`src/rtl/hs_pkg.sv`:
```
// Shared definitions for the hs_tx valid/ready transmit slice: bus width,
// FSM state encoding and FIFO pointer sizing.
`timescale 1ns/1ps
package hs_pkg;

  localparam int HS_DW = 16;

  typedef enum logic {
    HS_IDLE = 1'b0,
    HS_SEND = 1'b1
  } hs_state_e;

  // Pointer index width for a FIFO of the given depth; level/pointers add one wrap bit.
  function automatic int hs_ptr_w(input int depth);
    return (depth <= 2) ? 1 : $clog2(depth);
  endfunction

endpackage

```
`src/rtl/hs_tx_if.sv`:
```
// Valid/ready bus between hs_tx (master) and the downstream receiver (slave).
`timescale 1ns/1ps
interface hs_tx_if
  import hs_pkg::*;
#(
  parameter int DW = HS_DW
);
  logic          valid;
  logic [DW-1:0] data;
  logic          ready;

  modport master (output valid, output data, input ready);
  modport slave  (input valid, input data, output ready);
endinterface

```
`src/rtl/hs_fifo.sv`:
```
// Show-ahead FIFO for hs_tx: head is always mem[rd_ptr]; pushes while full are
// dropped and latched in a sticky overflow flag.
`timescale 1ns/1ps
module hs_fifo
  import hs_pkg::*;
#(
  parameter int DW    = HS_DW,
  parameter int DEPTH = 4
) (
  input  logic                      clk,
  input  logic                      rst_n,
  input  logic                      push,
  input  logic [DW-1:0]             din,
  input  logic                      pop,
  output logic [DW-1:0]             head,
  output logic                      full,
  output logic                      empty,
  output logic [hs_ptr_w(DEPTH):0]  level,
  output logic                      ovf
);
  localparam int PW = hs_ptr_w(DEPTH);

  logic [DW-1:0] mem [DEPTH];
  logic [PW:0]   wr_ptr;
  logic [PW:0]   rd_ptr;

  // Extra MSB distinguishes full from empty when the index bits coincide.
  assign full  = (wr_ptr[PW] != rd_ptr[PW]) && (wr_ptr[PW-1:0] == rd_ptr[PW-1:0]);
  assign empty = (wr_ptr == rd_ptr);
  assign level = wr_ptr - rd_ptr;
  assign head  = mem[rd_ptr[PW-1:0]];

  always_ff @(posedge clk or negedge rst_n) begin
    if (!rst_n) begin
      wr_ptr <= '0;
      rd_ptr <= '0;
      ovf    <= 1'b0;
    end else begin
      if (push && !full)
        wr_ptr <= wr_ptr + 1'b1;
      if (push && full)
        ovf <= 1'b1;
      if (pop && !empty)
        rd_ptr <= rd_ptr + 1'b1;
    end
  end

  always_ff @(posedge clk) begin
    if (push && !full)
      mem[wr_ptr[PW-1:0]] <= din;
  end

endmodule

```
`src/rtl/hs_tx.sv`:
```
// Transmit end of the valid/ready bus: FIFO-buffered words presented and held until accepted.
// Optional HS_TX_TIMEOUT_EN discards a word that waits TIMEOUT cycles with ready low.
`timescale 1ns/1ps
module hs_tx
  import hs_pkg::*;
#(
  parameter int DW      = HS_DW,
  parameter int DEPTH   = 4,
  parameter int TIMEOUT = 64
) (
  input  logic                      clk,
  input  logic                      rst_n,
  input  logic                      wr_en,
  input  logic [DW-1:0]             wr_data,
  output logic                      full,
  output logic [hs_ptr_w(DEPTH):0]  level,
  output logic                      ovf,
  hs_tx_if.master                   bus,
  output logic                      sent,
  output logic                      timeout
);
  hs_state_e     state_q, state_nxt;
  logic [DW-1:0] head;
  logic          empty;
  logic          load;
  logic          sent_d, to_d;
  logic          valid_q, sent_q, to_q;
  logic [DW-1:0] data_q;
  logic          expire;

  hs_fifo #(.DW(DW), .DEPTH(DEPTH)) u_fifo (
    .clk   (clk),
    .rst_n (rst_n),
    .push  (wr_en),
    .din   (wr_data),
    .pop   (load),
    .head  (head),
    .full  (full),
    .empty (empty),
    .level (level),
    .ovf   (ovf)
  );

`ifdef HS_TX_TIMEOUT_EN
  localparam int CW = $clog2(TIMEOUT);
  logic [CW-1:0] cnt_q;

  assign expire = (cnt_q == CW'(TIMEOUT - 1));

  // Counts edges spent in SEND with ready low since the current word was loaded.
  always_ff @(posedge clk or negedge rst_n) begin
    if (!rst_n)
      cnt_q <= '0;
    else if (load)
      cnt_q <= '0;
    else if (state_q == HS_SEND && !bus.ready && !expire)
      cnt_q <= cnt_q + 1'b1;
  end
`else
  logic unused_timeout;
  assign unused_timeout = (TIMEOUT != 0);
  assign expire = 1'b0;
`endif

  always_comb begin
    state_nxt = state_q;
    load      = 1'b0;
    sent_d    = 1'b0;
    to_d      = 1'b0;
    case (state_q)
      HS_IDLE: begin
        if (!empty) begin
          load      = 1'b1;
          state_nxt = HS_SEND;
        end
      end
      HS_SEND: begin
        // ready on the expiry edge takes priority over the timeout.
        if (bus.ready) begin
          sent_d = 1'b1;
          if (!empty)
            load = 1'b1;
          else
            state_nxt = HS_IDLE;
        end else if (expire) begin
          to_d      = 1'b1;
          state_nxt = HS_IDLE;
        end
      end
      default: state_nxt = HS_IDLE;
    endcase
  end

  always_ff @(posedge clk or negedge rst_n) begin
    if (!rst_n) begin
      state_q <= HS_IDLE;
      valid_q <= 1'b0;
      data_q  <= '0;
      sent_q  <= 1'b0;
      to_q    <= 1'b0;
    end else begin
      state_q <= state_nxt;
      valid_q <= (state_nxt == HS_SEND);
      sent_q  <= sent_d;
      to_q    <= to_d;
      if (load)
        data_q <= head;
    end
  end

  assign bus.valid = valid_q;
  assign bus.data  = data_q;
  assign sent      = sent_q;
  assign timeout   = to_q;

endmodule
```
`src/flat_wrapper.sv`:
```
// flat-port wrapper written by rule: the top's interface ports become plain ports
module hs_tx_flat import hs_pkg::*;
#(
  parameter int DW      = HS_DW,
  parameter int DEPTH   = 4,
  parameter int TIMEOUT = 64
)
  (clk, rst_n, wr_en, wr_data, full, level, ovf, sent, timeout, bus_valid, bus_data, bus_ready);
  hs_tx_if #(.DW(DW)) bus_i ();
  input  logic clk;
  input  logic rst_n;
  input  logic wr_en;
  input  logic [DW-1:0] wr_data;
  output logic full;
  output logic [hs_ptr_w(DEPTH):0] level;
  output logic ovf;
  output logic sent;
  output logic timeout;
  output wire logic [$bits(bus_i.valid)-1:0] bus_valid;
  output wire logic [$bits(bus_i.data)-1:0] bus_data;
  input wire logic [$bits(bus_i.ready)-1:0] bus_ready;
  assign bus_valid = bus_i.valid;
  assign bus_data = bus_i.data;
  assign bus_i.ready = bus_ready;
  hs_tx #(.DW(DW), .DEPTH(DEPTH), .TIMEOUT(TIMEOUT)) u_core (.clk(clk), .rst_n(rst_n), .wr_en(wr_en), .wr_data(wr_data), .full(full), .level(level), .ovf(ovf), .bus(bus_i), .sent(sent), .timeout(timeout));
endmodule
```
`config.mk`:
```
export PLATFORM = asap7
export DESIGN_NAME = hs_tx_flat
export DESIGN_NICKNAME = d
export VERILOG_FILES = /design/src/rtl/hs_pkg.sv /design/src/rtl/hs_tx_if.sv /design/src/rtl/hs_fifo.sv /design/src/rtl/hs_tx.sv /design/src/flat_wrapper.sv
export SDC_FILE = /design/constraint.sdc
export NUM_CORES = 1
export LEC_CHECK = 0
export BUFFER_PORTS_ARGS = -buffer_cell BUFx2_ASAP7_75t_R
export CORE_MARGIN = 1
export CORE_UTILIZATION = 40
export CORNER = WC
export DETAILED_ROUTE_END_ITERATION = 10
export GPL_ROUTABILITY_DRIVEN = 0
export SLEW_MARGIN = 15
export SYNTH_ARGS = -nofsm -noshare
export SYNTH_HDL_FRONTEND = slang
export SYNTH_SLANG_ARGS = --single-unit
```
`constraint.sdc`:
```
# times in ps, capacitances in fF
create_clock -name clk -period 575 [get_ports clk]
set_clock_uncertainty 20 [all_clocks]
set_input_delay 115 -clock clk [delete_from_list [all_inputs] [get_ports clk]]
set_output_delay 115 -clock clk [all_outputs]
set_load 1 [all_outputs]
```
After elaboration in Yosys (flattened, before gate mapping)
Memory sizes are Yosys's and may differ from the RTL's. A register that Yosys moved wholly into a read port is not among the register bits. Cells that the tools add are included. W data, S select, Z words.

Memory bits (writable): 64. Bits in registers: 9. Logic and storage cells: 29. Input bits: 20. Output and inout bits: 24. Memories kept: 1.

Muxes and demuxes: 9. Reduce and logical (&&, ||, !) cells: 7. Eq/ne operators: 3. Bitwise logic cells: 1. Add/sub/neg operators: 3.

Memory list: u_core.u_fifo.mem (words 4, width 16, read ports 1, clocked after Yosys merged registers in 1, write ports 1, RTL line hs_fifo.sv:23) `logic [DW-1:0] mem [DEPTH];`.

Operators with widths (number): $mux W1 (7); $add A3 B1 Y3 const B (2); $logic_and A1 B1 Y1 (4); $pmux W1 S2 (2); $eq A3 B3 Y1 (1); $logic_not A1 Y1 (3); $sub A3 B3 Y3 (1); $eq A2 B2 Y1 (1); $ne A1 B1 Y1 (1); $not A1 Y1 (1).

Logic depth before layout (Yosys ltp)
Gate-level depths: netlist of the first run.

Depth in word-level cells: 6. Depth in mapped cells: 6. Depth with buffers taken out: 4.

Modules after synthesis
Synthesis of the first run repeated with hierarchy kept, for this count alone.

Cell total of the unflattened synthesis: 447. Area, all modules: 61.498 µm².

By module, submodules not included: hs_fifo (instances 1, area each 49.616 µm², cells each 368, sequential area each 21.316 µm²); hs_tx (instances 1, area each 11.883 µm², cells each 79, sequential area each 6.823 µm²).

Worst setup path before layout of the first run
No wires, ideal clock.

Path type: reg2out. From: register u_core.u_fifo.wr_ptr[0]. To: output level[2]. Cell stages (with the launch flop): 6. Buffers on the path: 2. Arrival: 353.1 ps. Required time: 440.0 ps. Path slack: 86.9 ps. Path through: DFFASRHQNx1 -> BUFx2 -> BUFx2 -> NAND2x1 -> FAx1 -> XNOR2x2.

Cells in the longest elaborated chain, start to end: 1.

Ends and longest elaborated chain: start: declaration (RTL line hs_fifo.sv:24) `logic [PW:0] wr_ptr;`; start signal: assignment (RTL line hs_fifo.sv:40) `wr_ptr <= wr_ptr + 1'b1;`; $sub A3 B3 Y3 (RTL line hs_fifo.sv:30) `assign level = wr_ptr - rd_ptr;`; end: declaration (RTL line flat_wrapper.sv:15) `output logic [hs_ptr_w(DEPTH):0] level;`.

Every way passes these cells.

Final worst setup path of the first run
From: register u_core.u_fifo.rd_ptr[0]. To: output level[2].

Cells in the longest elaborated chain, start to end: 1.

Ends and longest elaborated chain: start: declaration (RTL line hs_fifo.sv:25) `logic [PW:0] rd_ptr;`; start signal: assignment (RTL line hs_fifo.sv:44) `rd_ptr <= rd_ptr + 1'b1;`; $sub A3 B3 Y3 (RTL line hs_fifo.sv:30).

Every way passes these cells.

==> results of run 1 <==
[through the flow]
| step | cell area [sq um] | cells | utilization |
|---|---|---|---|
| 2_1_floorplan | 61.3 | 475 | - |
| 3_3_place_gp | 65.5 | 586 | 0.441 |
| 3_5_place_dp | 65.5 | 586 | 0.441 |
| 4_1_cts | 67.5 | 603 | 0.455 |
| 5_1_grt | 68.1 | 610 | 0.459 |
| 6_report | 68.1 | 610 | 0.459 |
[placed cells by master, fill, tap and decap left out, types with 2 or more instances in the layout]
master	count
OA21x2	81
INVx1	72
DFFHQNx1	64
BUFx2	57
NAND2x1	50
OR3x1	33
OR4x1	32
OA211x2	32
DFFASRHQNx1	25
TIEHIx1	25
BUFx4	11
XNOR2x2	6
XOR2x2	3
BUFx10	3
AND3x1	2
OAI21x1	2
AND2x2	2
AO31x2	2
NOR2x1	2
INVx3	2
[cells in the mapped netlist (all sizes together) (2+ instances only)]
| cell | instances |
|---|---|
| AND2 | 2 |
| NOR2 | 2 |
| OA211 | 32 |
| INV | 73 |
| OR3 | 33 |
| AND3 | 2 |
| DFFASRHQN | 25 |
| NOR3 | 2 |
| OR4 | 32 |
| BUF | 33 |
| OAI21 | 2 |
| XNOR2 | 6 |
| OA21 | 81 |
| AO31 | 2 |
| DFFHQN | 64 |
| XOR2 | 3 |
| NAND2 | 50 |
[critical path: cells and delay by family, from the launching register on]
family	cells	cell delay, ps
xor gates and xnor gates	1	66
buffers and inverters	3	91
adders and majority gates	1	37
DFF	1	108
and+or+nand+nor	1	19
[registers in the layout, summed over array words and instances, names as in the netlist]
| signal | flops |
|---|---|
| u_core.u_fifo.mem | 64 |
| u_core.bus.data | 16 |
| u_core.u_fifo.rd_ptr | 3 |
| u_core.u_fifo.wr_ptr | 3 |
| u_core.sent | 1 |
| u_core.state_q | 1 |
| u_core.u_fifo.ovf | 1 |
[cell families after synthesis]
group                      count (synthesis)  synth area share
xor gates and xnor gates                   9            0.0240
and+or+nand+nor                          124             0.194
other                                      2           0.00145
adders and majority gates                  1           0.00339
DFF                                       89             0.467
AOI/OAI and AO/OA                        120             0.216
buffers and inverters                    106            0.0939
[repair_timing]
item,4_1_cts,5_1_grt
hold buffers,0,0
setup buffers,1,5
gates resized for setup,5,3
cloned,0,2
setup endpoints to repair,2,2
endpoints found under the hold margin,0,0
[cell type report]
class | count | area, sq um | area share
tap | 90 | 2.62 | 0.0385
timing repair buffer | 62 | 4.84 | 0.0711
multi-input combinational | 254 | 26.3 | 0.387
clock buffer | 13 | 1.57 | 0.0231
clock inverter | 3 | 0.248 | 0.00364
tie | 26 | 1.14 | 0.0167
sequential | 89 | 28.1 | 0.413
inverter | 73 | 3.21 | 0.0471
[how the worst max path moves through the flow]
stage                to  slack (ps)                           startpoint  depth (start not counted)
4_1_cts        level[1]           2  u_core.u_fifo.wr_ptr[1]$_DFFE_PN0P_                          4
5_1_grt        level[1]         0.1  u_core.u_fifo.wr_ptr[0]$_DFFE_PN0P_                          5
2_1_floorplan  level[2]          87  u_core.u_fifo.wr_ptr[0]$_DFFE_PN0P_                          5
3_3_place_gp   level[2]          82  u_core.u_fifo.rd_ptr[0]$_DFFE_PN0P_                          6
6_report       level[2]          25  u_core.u_fifo.rd_ptr[0]$_DFFE_PN0P_                          6
3_5_place_dp   level[2]          78  u_core.u_fifo.rd_ptr[0]$_DFFE_PN0P_                          6
[power breakdown]
| group | internal [mW] | leakage, nW | switching (mW) |
|---|---|---|---|
| clock network | 0.0414 | 31.5 | 0.0479 |
| logic | 0.232 | 366 | 0.208 |
| registers | 0.277 | 274 | 0.0361 |
| total | 0.551 | 672 | 0.292 |
[layer usage]
layer	global-route usage	vias to the layer above	share of wire
M4	0.0189	33	0.075
M5	0.0227	0	0.027
M1	-	1605	-
M2	0.170	2290	0.43
M3	0.135	198	0.47
M6	0	0	0
M7	0	-	0
==> out/metrics.csv, run 1 <==
stage;metric;value;unit
clock_tree;cts_tree;done;
worst_setup_path;max_stage_delay;108;ps
clock_tree;clock_path_buffers;2;
sta;min_period;550;ps
global_route;track_usage;0.0709;
hold_path;holdPathEnd;u_core.state_q$_DFF_PN0_;
die;die_width;14.3;um
hold_path;hp-start;bus_ready;
worst_setup_path;crit_arrival;415;ps
worst_setup_path;slowest_stage;DFFASRHQNx1;
logic_synthesis;synth.area.top_cells;DFFHQNx1 31%, DFFASRHQNx1 16%, OA21x2 14%;
hold_path;worstHoldPathCells;2;
detailed_routing;viasPerCell;6.76;
sta;hold_violations;0;
final_layout;final_layout_size_suffix_gt1_frac;0.396;
place;pre_cts_ws;78.0;ps
final_layout;area_delta_synth_final;13.1;%
global_route;grt.overflow.total;0;
sta;hold_slack;10.2;ps
worst_setup_path;worstRegToRegCells;6;
logic_synthesis;ys_warn_count;1;
global_route;grt_pass1_wl;1850;um
detailed_routing;wl_per_cell;1.98;um
final_layout;num_antenna_cells;0;
final_layout;nets;536;
clock_tree;root_buffer;BUFx4;
sta;setup_violations;0;
sta;slew_violations;0;
logic_synthesis;synth-async-reset-ratio;0.281;
worst_setup_path;worstPathCellList;BUFx6f > INVx1 > NAND2x1 > FAx1 > XNOR2x2 > BUFx2;
final_layout;fillers;777;
pwr;power.static_leakage;672;nW
worst_setup_path;worstPathRequired;440;ps
pwr;power.density;12400;mW/mm^2
die;die_y;14.3;um
global_route;grt_pass1_vias;3711;
detailed_routing;wl_m2;520;um
clock_tree;clk_pin_slew;40;ps
detailed_routing;first_pass_iters;4;
clock_tree;cts.sinks;89;
sta;setup_ws;24.8;ps
worst_setup_path;end_kind;output pin;
logic_synthesis;ys_ff_latch;89;
detailed_routing;drc_errors;0;
die;fp-row-count;45;
detailed_routing;wl_m4;91;um
logic_synthesis;synth-main-ff-cell;DFFHQNx1;
sta;timing.fmax;1820;MHz
worst_setup_path;criticalPathCategory;reg -> out;
flow_run;cap_violations;0;
die;core_area;148;sq um
logic_synthesis;syn_inst;451;
global_route;grt_start_max_net_pins;45;
detailed_routing;drtIter0Drc;74;
worst_setup_path;reg2reg_from;u_core.u_fifo.rd_ptr[0]$_DFFE_PN0P_;
detailed_routing;wl;1210;um
logic_synthesis;netlist-cell-type-count;26;
detailed_routing;vias;4126;
clock_tree;htree_levels;3;
logic_synthesis;syn_area_per_cell;0.134;sq um
sta;setup_tns;0;ps
detailed_routing;wl_m3;562;um
clock_tree;cts_buffers;9;
place;numPortBuffers;42;
logic_synthesis;yosysTopAreaCell;DFFHQNx1;
worst_setup_path;path_max_fanout;7;
pwr;ir_drop;4.10;mV
logic_synthesis;syn_area;60.2;sq um
die;dieArea;204;sq um
logic_synthesis;ys_seq_area_frac;0.467;
sta;rsz0062_at_grt;no;
hold_path;min_path_type;in -> reg;
die;ios;44;
sta;fin_crit_sh;0.957;
logic_synthesis;netlist.area_leader.share;0.310;
sta;relSlewSlack;0.267;
worst_setup_path;reg2reg_slack;50;ps
sta;worst_slew_pin_slew;235;ps
place;dpl.hpwl;787;um
worst_setup_path;critPathLaunchType;flop;
die;start_util;0.406;
run_status;status;complete, no violations;
pwr;fin_total_pwr;843;uW
worst_setup_path;r2r-end;u_core.u_fifo.mem[3][1]$_DFFE_PP_;
clock_tree;insertion_delay;94;ps
detailed_routing;drtAntennaViolNets;0;
No activity file was read; power rests on OpenSTA's default activity.
==> run 2, diff against run 1 <==
CORE_ASPECT_RATIO = 0.7   (was not set)
clock period = 510 ps   (was 575 ps; I/O delays follow)
==> run 2 against run 1 <==
Compared with the run above:
- the flow now finishes with violations (setup timing)
- register-to-register slack got worse by 22 ps
- clock power rose by 2.4%
- cell count fell by 2.3%
- cell area fell by 0.77%
- non-clock buffer count rose by 2
- via count rose by 1.5%
- wire length rose by 2.8%
- hold slack got worse by 4.6 ps
- critical path type unchanged
- critical endpoint unchanged
==> out/metrics.csv, run 2 (synthesized netlist as in run 1, its figures left out) <==
stage;metric;value;unit;change
pwr;power.static_leakage;671;nW;was 672 nW
worst_setup_path;slowest_stage;DFFASRHQNx1;;unchanged
clock_tree;cts.sinks;89;;unchanged
clock_tree;insertion_delay;97;ps;was 94 ps
detailed_routing;first_pass_iters;4;;unchanged
die;start_util;0.412;;was 0.406
detailed_routing;wl;1240;um;was 1210 um
clock_tree;cts_tree;done;;unchanged
sta;setup_ws;-4.89;ps;was 24.8 ps
die;core_area;146;sq um;was 148 sq um
die;die_width;16.7;um;was 14.3 um
global_route;grt.overflow.total;0;;unchanged
detailed_routing;wl_per_cell;2.08;um;was 1.98 um
pwr;ir_drop;4.13;mV;was 4.10 mV
final_layout;num_antenna_cells;0;;unchanged
detailed_routing;drtAntennaViolNets;0;;unchanged
worst_setup_path;worstRegToRegCells;6;;unchanged
sta;min_period;515;ps;
global_route;grt_start_max_net_pins;38;;was 45
final_layout;final_layout_size_suffix_gt1_frac;0.400;;was 0.396
pwr;power.density;14000;mW/mm^2;was 12400 mW/mm^2
place;pre_cts_ws;58.0;ps;was 78.0 ps
die;fp-row-count;37;;was 45
worst_setup_path;end_kind;output pin;;unchanged
detailed_routing;viasPerCell;7.02;;was 6.76
global_route;grt_pass1_wl;1930;um;was 1850 um
final_layout;fillers;801;;was 777
clock_tree;htree_levels;3;;unchanged
worst_setup_path;worstPathCellList;INVx2 > NAND2x2 > FAx1 > XNOR2x2 > BUFx3;;was BUFx6f > INVx1 > NAND2x1 > FAx1 > XNOR2x2 > BUFx2
sta;slew_violations;0;;unchanged
worst_setup_path;path_buf_inv;2;;was 3
hold_path;min_path_type;in -> async;;was in -> reg
worst_setup_path;r2r-end;u_core.u_fifo.mem[1][5]$_DFFE_PP_;;was u_core.u_fifo.mem[3][1]$_DFFE_PP_
worst_setup_path;reg2reg_from;u_core.u_fifo.rd_ptr[0]$_DFFE_PN0P_;;unchanged
worst_setup_path;max_stage_delay;110;ps;was 108 ps
clock_tree;cts_buffers;9;;unchanged
die;ios;44;;unchanged
sta;hold_violations;0;;unchanged
sta;timing.fmax;1940;MHz;
sta;rsz0062_at_grt;yes;;was no
worst_setup_path;criticalPathCategory;reg -> out;;unchanged
sta;fin_crit_sh;1.01;;
final_layout;area_delta_synth_final;12.2;%;was 13.1%
sta;setup_violations;3;;was 0
worst_setup_path;crit_family;flip-flops;;unchanged
final_layout;final_common_cell;OA21x2;;unchanged
sta;worst_slew_pin_slew;193;ps;was 235 ps
run_status;status;finished with violations;;was complete, no violations
global_route;track_usage;0.0751;;was 0.0709
sta;relSlewSlack;0.398;;was 0.267
clock_tree;clk_pin_slew;42;ps;was 40 ps
place;numPortBuffers;42;;unchanged
worst_setup_path;crit_arrival;393;ps;was 415 ps
worst_setup_path;critPathLaunchType;flop;;unchanged
final_layout;multi_input_area;26.4;sq um;was 26.3 sq um
worst_setup_path;reg2reg_slack;28;ps;was 50 ps
detailed_routing;vias;4186;;was 4126
final_layout;most-common-layout-cells;81 x OA21x2, 72 x INVx1, 64 x DFFHQNx1;;unchanged
worst_setup_path;path_max_fanout;2;;was 7
detailed_routing;drc_errors;0;;unchanged
detailed_routing;drtIter0Drc;72;;was 74
clock_tree;clock_path_buffers;2;;unchanged
worst_setup_path;worstPathRequired;388;ps;was 440 ps
sta;setup_tns;-9.17;ps;was 0 ps
clock_tree;root_buffer;BUFx4;;unchanged
die;dieArea;204;sq um;about the same
final_layout;nets;538;;was 536
final_layout;largest_register_ff_count;64;;unchanged
global_route;grt_pass1_vias;3649;;was 3711
run_status;violations;setup timing;;
final_layout;seqCellArea;28.1;sq um;unchanged
die;die_y;12.3;um;was 14.3 um
flow_run;cap_violations;0;;unchanged
place;dpl.hpwl;833;um;was 787 um
==> run 2: worst max-delay path by stage <==
stage	start	endpoint	depth (start not counted)
finish	u_core.u_fifo.rd_ptr[0]$_DFFE_PN0P_	level[2]	5
global route	u_core.u_fifo.wr_ptr[0]$_DFFE_PN0P_	level[1]	5
CTS	u_core.u_fifo.wr_ptr[0]$_DFFE_PN0P_	level[1]	5
detailed placement	u_core.u_fifo.rd_ptr[1]$_DFFE_PN0P_	u_core.u_fifo.mem[1][5]$_DFFE_PP_	4
global placement	u_core.u_fifo.rd_ptr[1]$_DFFE_PN0P_	u_core.u_fifo.mem[1][13]$_DFFE_PP_	4
floorplan	u_core.u_fifo.wr_ptr[0]$_DFFE_PN0P_	level[2]	5
==> run 2: final cells by class <==
cell class / instances / share of cell area
tap: 74 / 0.0319
clock buffer: 11 / 0.0183
inverter: 73 / 0.0475
clock inverter: 5 / 0.00539
sequential: 89 / 0.416
timing repair buffer: 64 / 0.0731
multi-input combinational: 254 / 0.391
tie: 26 / 0.0168
==> run 2: stage by stage <==
step | area (sq um) | utilization | instances | hold WS, ps | power (mW)
floorplan | 61.3 | - | 475 | 53.8 | 0.771
global placement | 65.4 | 0.447 | 574 | 62.7 | 0.848
detailed placement | 65.4 | 0.447 | 574 | 64.2 | 0.853
CTS | 67.5 | 0.462 | 595 | 6.14 | 0.948
global route | 67.6 | 0.462 | 596 | 1.16 | 0.985
finish | 67.6 | 0.462 | 596 | 5.54 | 0.947
==> run 2: per-layer routing <==
metal  wire length [um]  track usage  part of all wire  vias up
M7                    0            0                 0        -
M4                  118       0.0338             0.095       29
M6                    0            0                 0        0
M2                  590        0.198              0.48     2354
M5                   20       0.0140             0.016        0
M1                    -            -                 -     1609
M3                  512        0.125              0.41      194
==> run 2: repair_timing <==
action | 4_1_cts | 5_1_grt
hold endpoints to repair | 1 | 0
endpoints found under the setup margin | 2 | 3
resized for setup | 5 | 2
setup buffers | 4 | 1
hold buffers | 1 | 0
pin swaps | 2 | 2
==> run 2: report_power, final <==
part / leakage (nW) / internal [mW] / switching (mW)
Clock: 26.3 / 0.0373 / 0.0541
Sequential: 274 / 0.313 / 0.0395
Combinational: 371 / 0.262 / 0.240
==> run 2: worst reg2reg max path: cells and delay by family, from the launching register on <==
family,cells,stage delay [ps]
xor+xnor,1,58
compound gates,2,91
buf+inv,2,126
flops,1,110
simple gates,1,53
==> run 3, diff against run 2 <==
CELL_PAD_IN_SITES_DETAIL_PLACEMENT = 0   (was not set)
CELL_PAD_IN_SITES_GLOBAL_PLACEMENT = 1   (was not set)
PLACE_DENSITY = 0.67   (was not set)
==> run 3 against run 2 <==
Compared with the run above:
- the flow still finishes with violations (setup timing)
- count of clock-buffer cells in the layout grew 3
- cell count increased by 1.2%
- sequential cell count unchanged
- register-to-register slack worse by 16 ps
- maximum frequency shrank 1.0%
- power rose by 2.8%
- hold slack better by 2.9 ps
==> out/metrics.csv, run 3 (synthesized netlist as in run 1, its figures left out) <==
stage;metric;value;unit;change
die;ios;44;;unchanged
global_route;grt.overflow.total;0;;unchanged
final_layout;fillers;765;;was 801
pwr;power_switching;335;uW;was 334 uW
worst_setup_path;critPathLaunchType;flop;;unchanged
pwr;p_sw_frac;0.344;;was 0.352
final_layout;nets;545;;was 538
global_route;grt_start_max_net_pins;39;;was 38
clock_tree;htree_levels;3;;unchanged
detailed_routing;drtAntennaViolNets;0;;unchanged
final_layout;num_antenna_cells;0;;unchanged
detailed_routing;drc_errors;0;;unchanged
global_route;busiest_layer;M2;;unchanged
detailed_routing;viasPerCell;7.02;;about the same
clock_tree;cts_tree;done;;unchanged
clock_tree;clk_pin_slew;40;ps;was 42 ps
final_layout;area_delta_synth_final;13.7;%;was 12.2%
pwr;power.static_leakage;688;nW;was 671 nW
die;core_area;146;sq um;unchanged
sta;rsz0062_at_grt;yes;;unchanged
clock_tree;root_buffer;BUFx4;;unchanged
sta;setup_violations;2;;was 3
place;pre_cts_ws;31.5;ps;was 58.0 ps
global_route;use_m2;0.216;;was 0.198
pwr;pwr-share-seq;0.361;;was 0.372
worst_setup_path;worstPathRequired;388;ps;about the same
die;dieArea;204;sq um;unchanged
place;dpl.hpwl;851;um;was 833 um
global_route;grt_pass1_wl;1990;um;was 1930 um
final_layout;final_common_cell;OA21x2;;unchanged
pwr;combPwrFrac;0.534;;was 0.531
detailed_routing;drtIter0Drc;67;;was 72
worst_setup_path;crit_arrival;398;ps;was 393 ps
clock_tree;cts_buffers;9;;unchanged
detailed_routing;wl;1300;um;was 1240 um
sta;hold_violations;0;;unchanged
sta;setup_ws;-10.2;ps;was -4.89 ps
worst_setup_path;path_max_fanout;3;;was 2
final_layout;final_layout_size_suffix_gt1_frac;0.403;;was 0.400
clock_tree;clock_path_buffers;2;;unchanged
sta;fin_crit_sh;1.02;;was 1.01
final_layout;fin_util;0.468;;was 0.462
worst_setup_path;end_kind;output pin;;unchanged
flow_run;cap_violations;0;;unchanged
die;die_width;16.7;um;unchanged
global_route;grt_pass1_vias;3600;;was 3649
clock_tree;cts.sinks;89;;unchanged
sta;slew_violations;0;;unchanged
sta;worst_slew_pin_slew;197;ps;was 193 ps
detailed_routing;vias;4232;;was 4186
worst_setup_path;reg2reg_slack;13;ps;was 28 ps
place;numPortBuffers;42;;unchanged
die;start_util;0.412;;unchanged
die;fp-row-count;37;;unchanged
final_layout;largest_register_ff_count;64;;unchanged
pwr;power.density;14200;mW/mm^2;was 14000 mW/mm^2
sta;timing.fmax;1920;MHz;was 1940 MHz
worst_setup_path;criticalPathCategory;reg -> out;;unchanged
run_status;violations;setup timing;;unchanged
die;die_y;12.3;um;unchanged
global_route;track_usage;0.0792;;was 0.0751
pwr;intPower;637;uW;was 612 uW
sta;min_period;520;ps;was 515 ps
global_route;grt_use_m3;0.125;;about the same
clock_tree;insertion_delay;96;ps;was 97 ps
pwr;power_frac_clock;0.105;;was 0.097
detailed_routing;first_pass_iters;3;;was 4
global_route;m4_usage;0.0353;;was 0.0338
detailed_routing;wl_per_cell;2.16;um;was 2.08 um
pwr;ir_drop;4.15;mV;was 4.13 mV
final_layout;multi_input_area;26.3;sq um;was 26.4 sq um
final_layout;most-common-layout-cells;81 x OA21x2, 74 x INVx1, 64 x DFFHQNx1;;was 81 x OA21x2, 72 x INVx1, 64 x DFFHQNx1
final_layout;seqCellArea;28.1;sq um;unchanged
run_status;status;finished with violations;;unchanged
sta;relSlewSlack;0.385;;was 0.398
hold_path;min_path_type;in -> async;;unchanged
pwr;fin_total_pwr;973;uW;was 947 uW
## run 3: cell types whose count changed in the layout (fill, tap and decap cells not counted)
cell	change
NAND2x2	-1
INVx2	-1
BUFx2	+4
BUFx4	+2
NAND2x1	+1
INVx1	+2
INVx3	-4
BUFx10	+3
BUFx5	+1
## run 3: through the flow
| step | cell area, sq um | hold WS [ps] | cells | setup TNS (ps) |
|---|---|---|---|---|
| floorplan | 61.3 | 53.8 | 475 | 0 |
| global placement | 65.4 | 62.5 | 574 | 0 |
| detailed placement | 65.4 | 63.1 | 574 | 0 |
| CTS | 68.1 | 7.93 | 600 | -19.8 |
| global route | 68.5 | 3.30 | 603 | -65.9 |
| finish | 68.5 | 8.44 | 603 | -10.2 |
## run 3: per-layer routing
layer	wire length, um	vias up
M1	-	1623
M2	626	2328
M3	506	250
M4	141	31
M5	28	0
M6	0	0
M7	0	-
## run 3: final cells by class
cell class | count | area share
flip-flops and latches | 89 | 0.411
repair buffers | 71 | 0.0830
tie cells | 26 | 0.0166
inverters | 73 | 0.0466
multi-input cells | 254 | 0.385
clock buffers | 14 | 0.0251
clock inverters | 2 | 0.00170
well taps | 74 | 0.0315
## run 3: critical path, stage by stage (launching register included)
cell,delay (ps)
DFFASRHQNx1,112
BUFx10,48
FAx1,47
XNOR2x2,67
BUFx3,28
## run 3: what timing repair did
action,4_1_cts,5_1_grt
setup buffers,7,3
hold buffers,1,0
setup endpoints to repair,2,3
endpoints found under the hold margin,1,0
gates resized for setup,6,2
cloned,2,0
pin swaps,3,4
## run 3: final timing paths
path / from / end / depth (start not counted)
min: rst_n / u_core.bus.data[10]$_DFFE_PN0P_ / 1
min in group clk: wr_en / u_core.u_fifo.ovf$_DFFE_PN0P_ / 2
max reg2reg: u_core.u_fifo.rd_ptr[1]$_DFFE_PN0P_ / u_core.bus.data[10]$_DFFE_PN0P_ / 7
max: u_core.u_fifo.rd_ptr[1]$_DFFE_PN0P_ / level[2] / 4
max in group asynchronous: rst_n / u_core.bus.data[0]$_DFFE_PN0P_ / 1
min reg2reg: u_core.state_q$_DFF_PN0_ / u_core.state_q$_DFF_PN0_ / 1
## run 3: power by group through the flow
stage	clock network (mW)	registers, mW	logic (mW)
6_report	0.102	0.351	0.520
5_1_grt	0.110	0.356	0.548
4_1_cts	0.105	0.351	0.511
3_5_place_dp	0	0.360	0.491
3_3_place_gp	0	0.360	0.489
2_1_floorplan	0	0.357	0.414
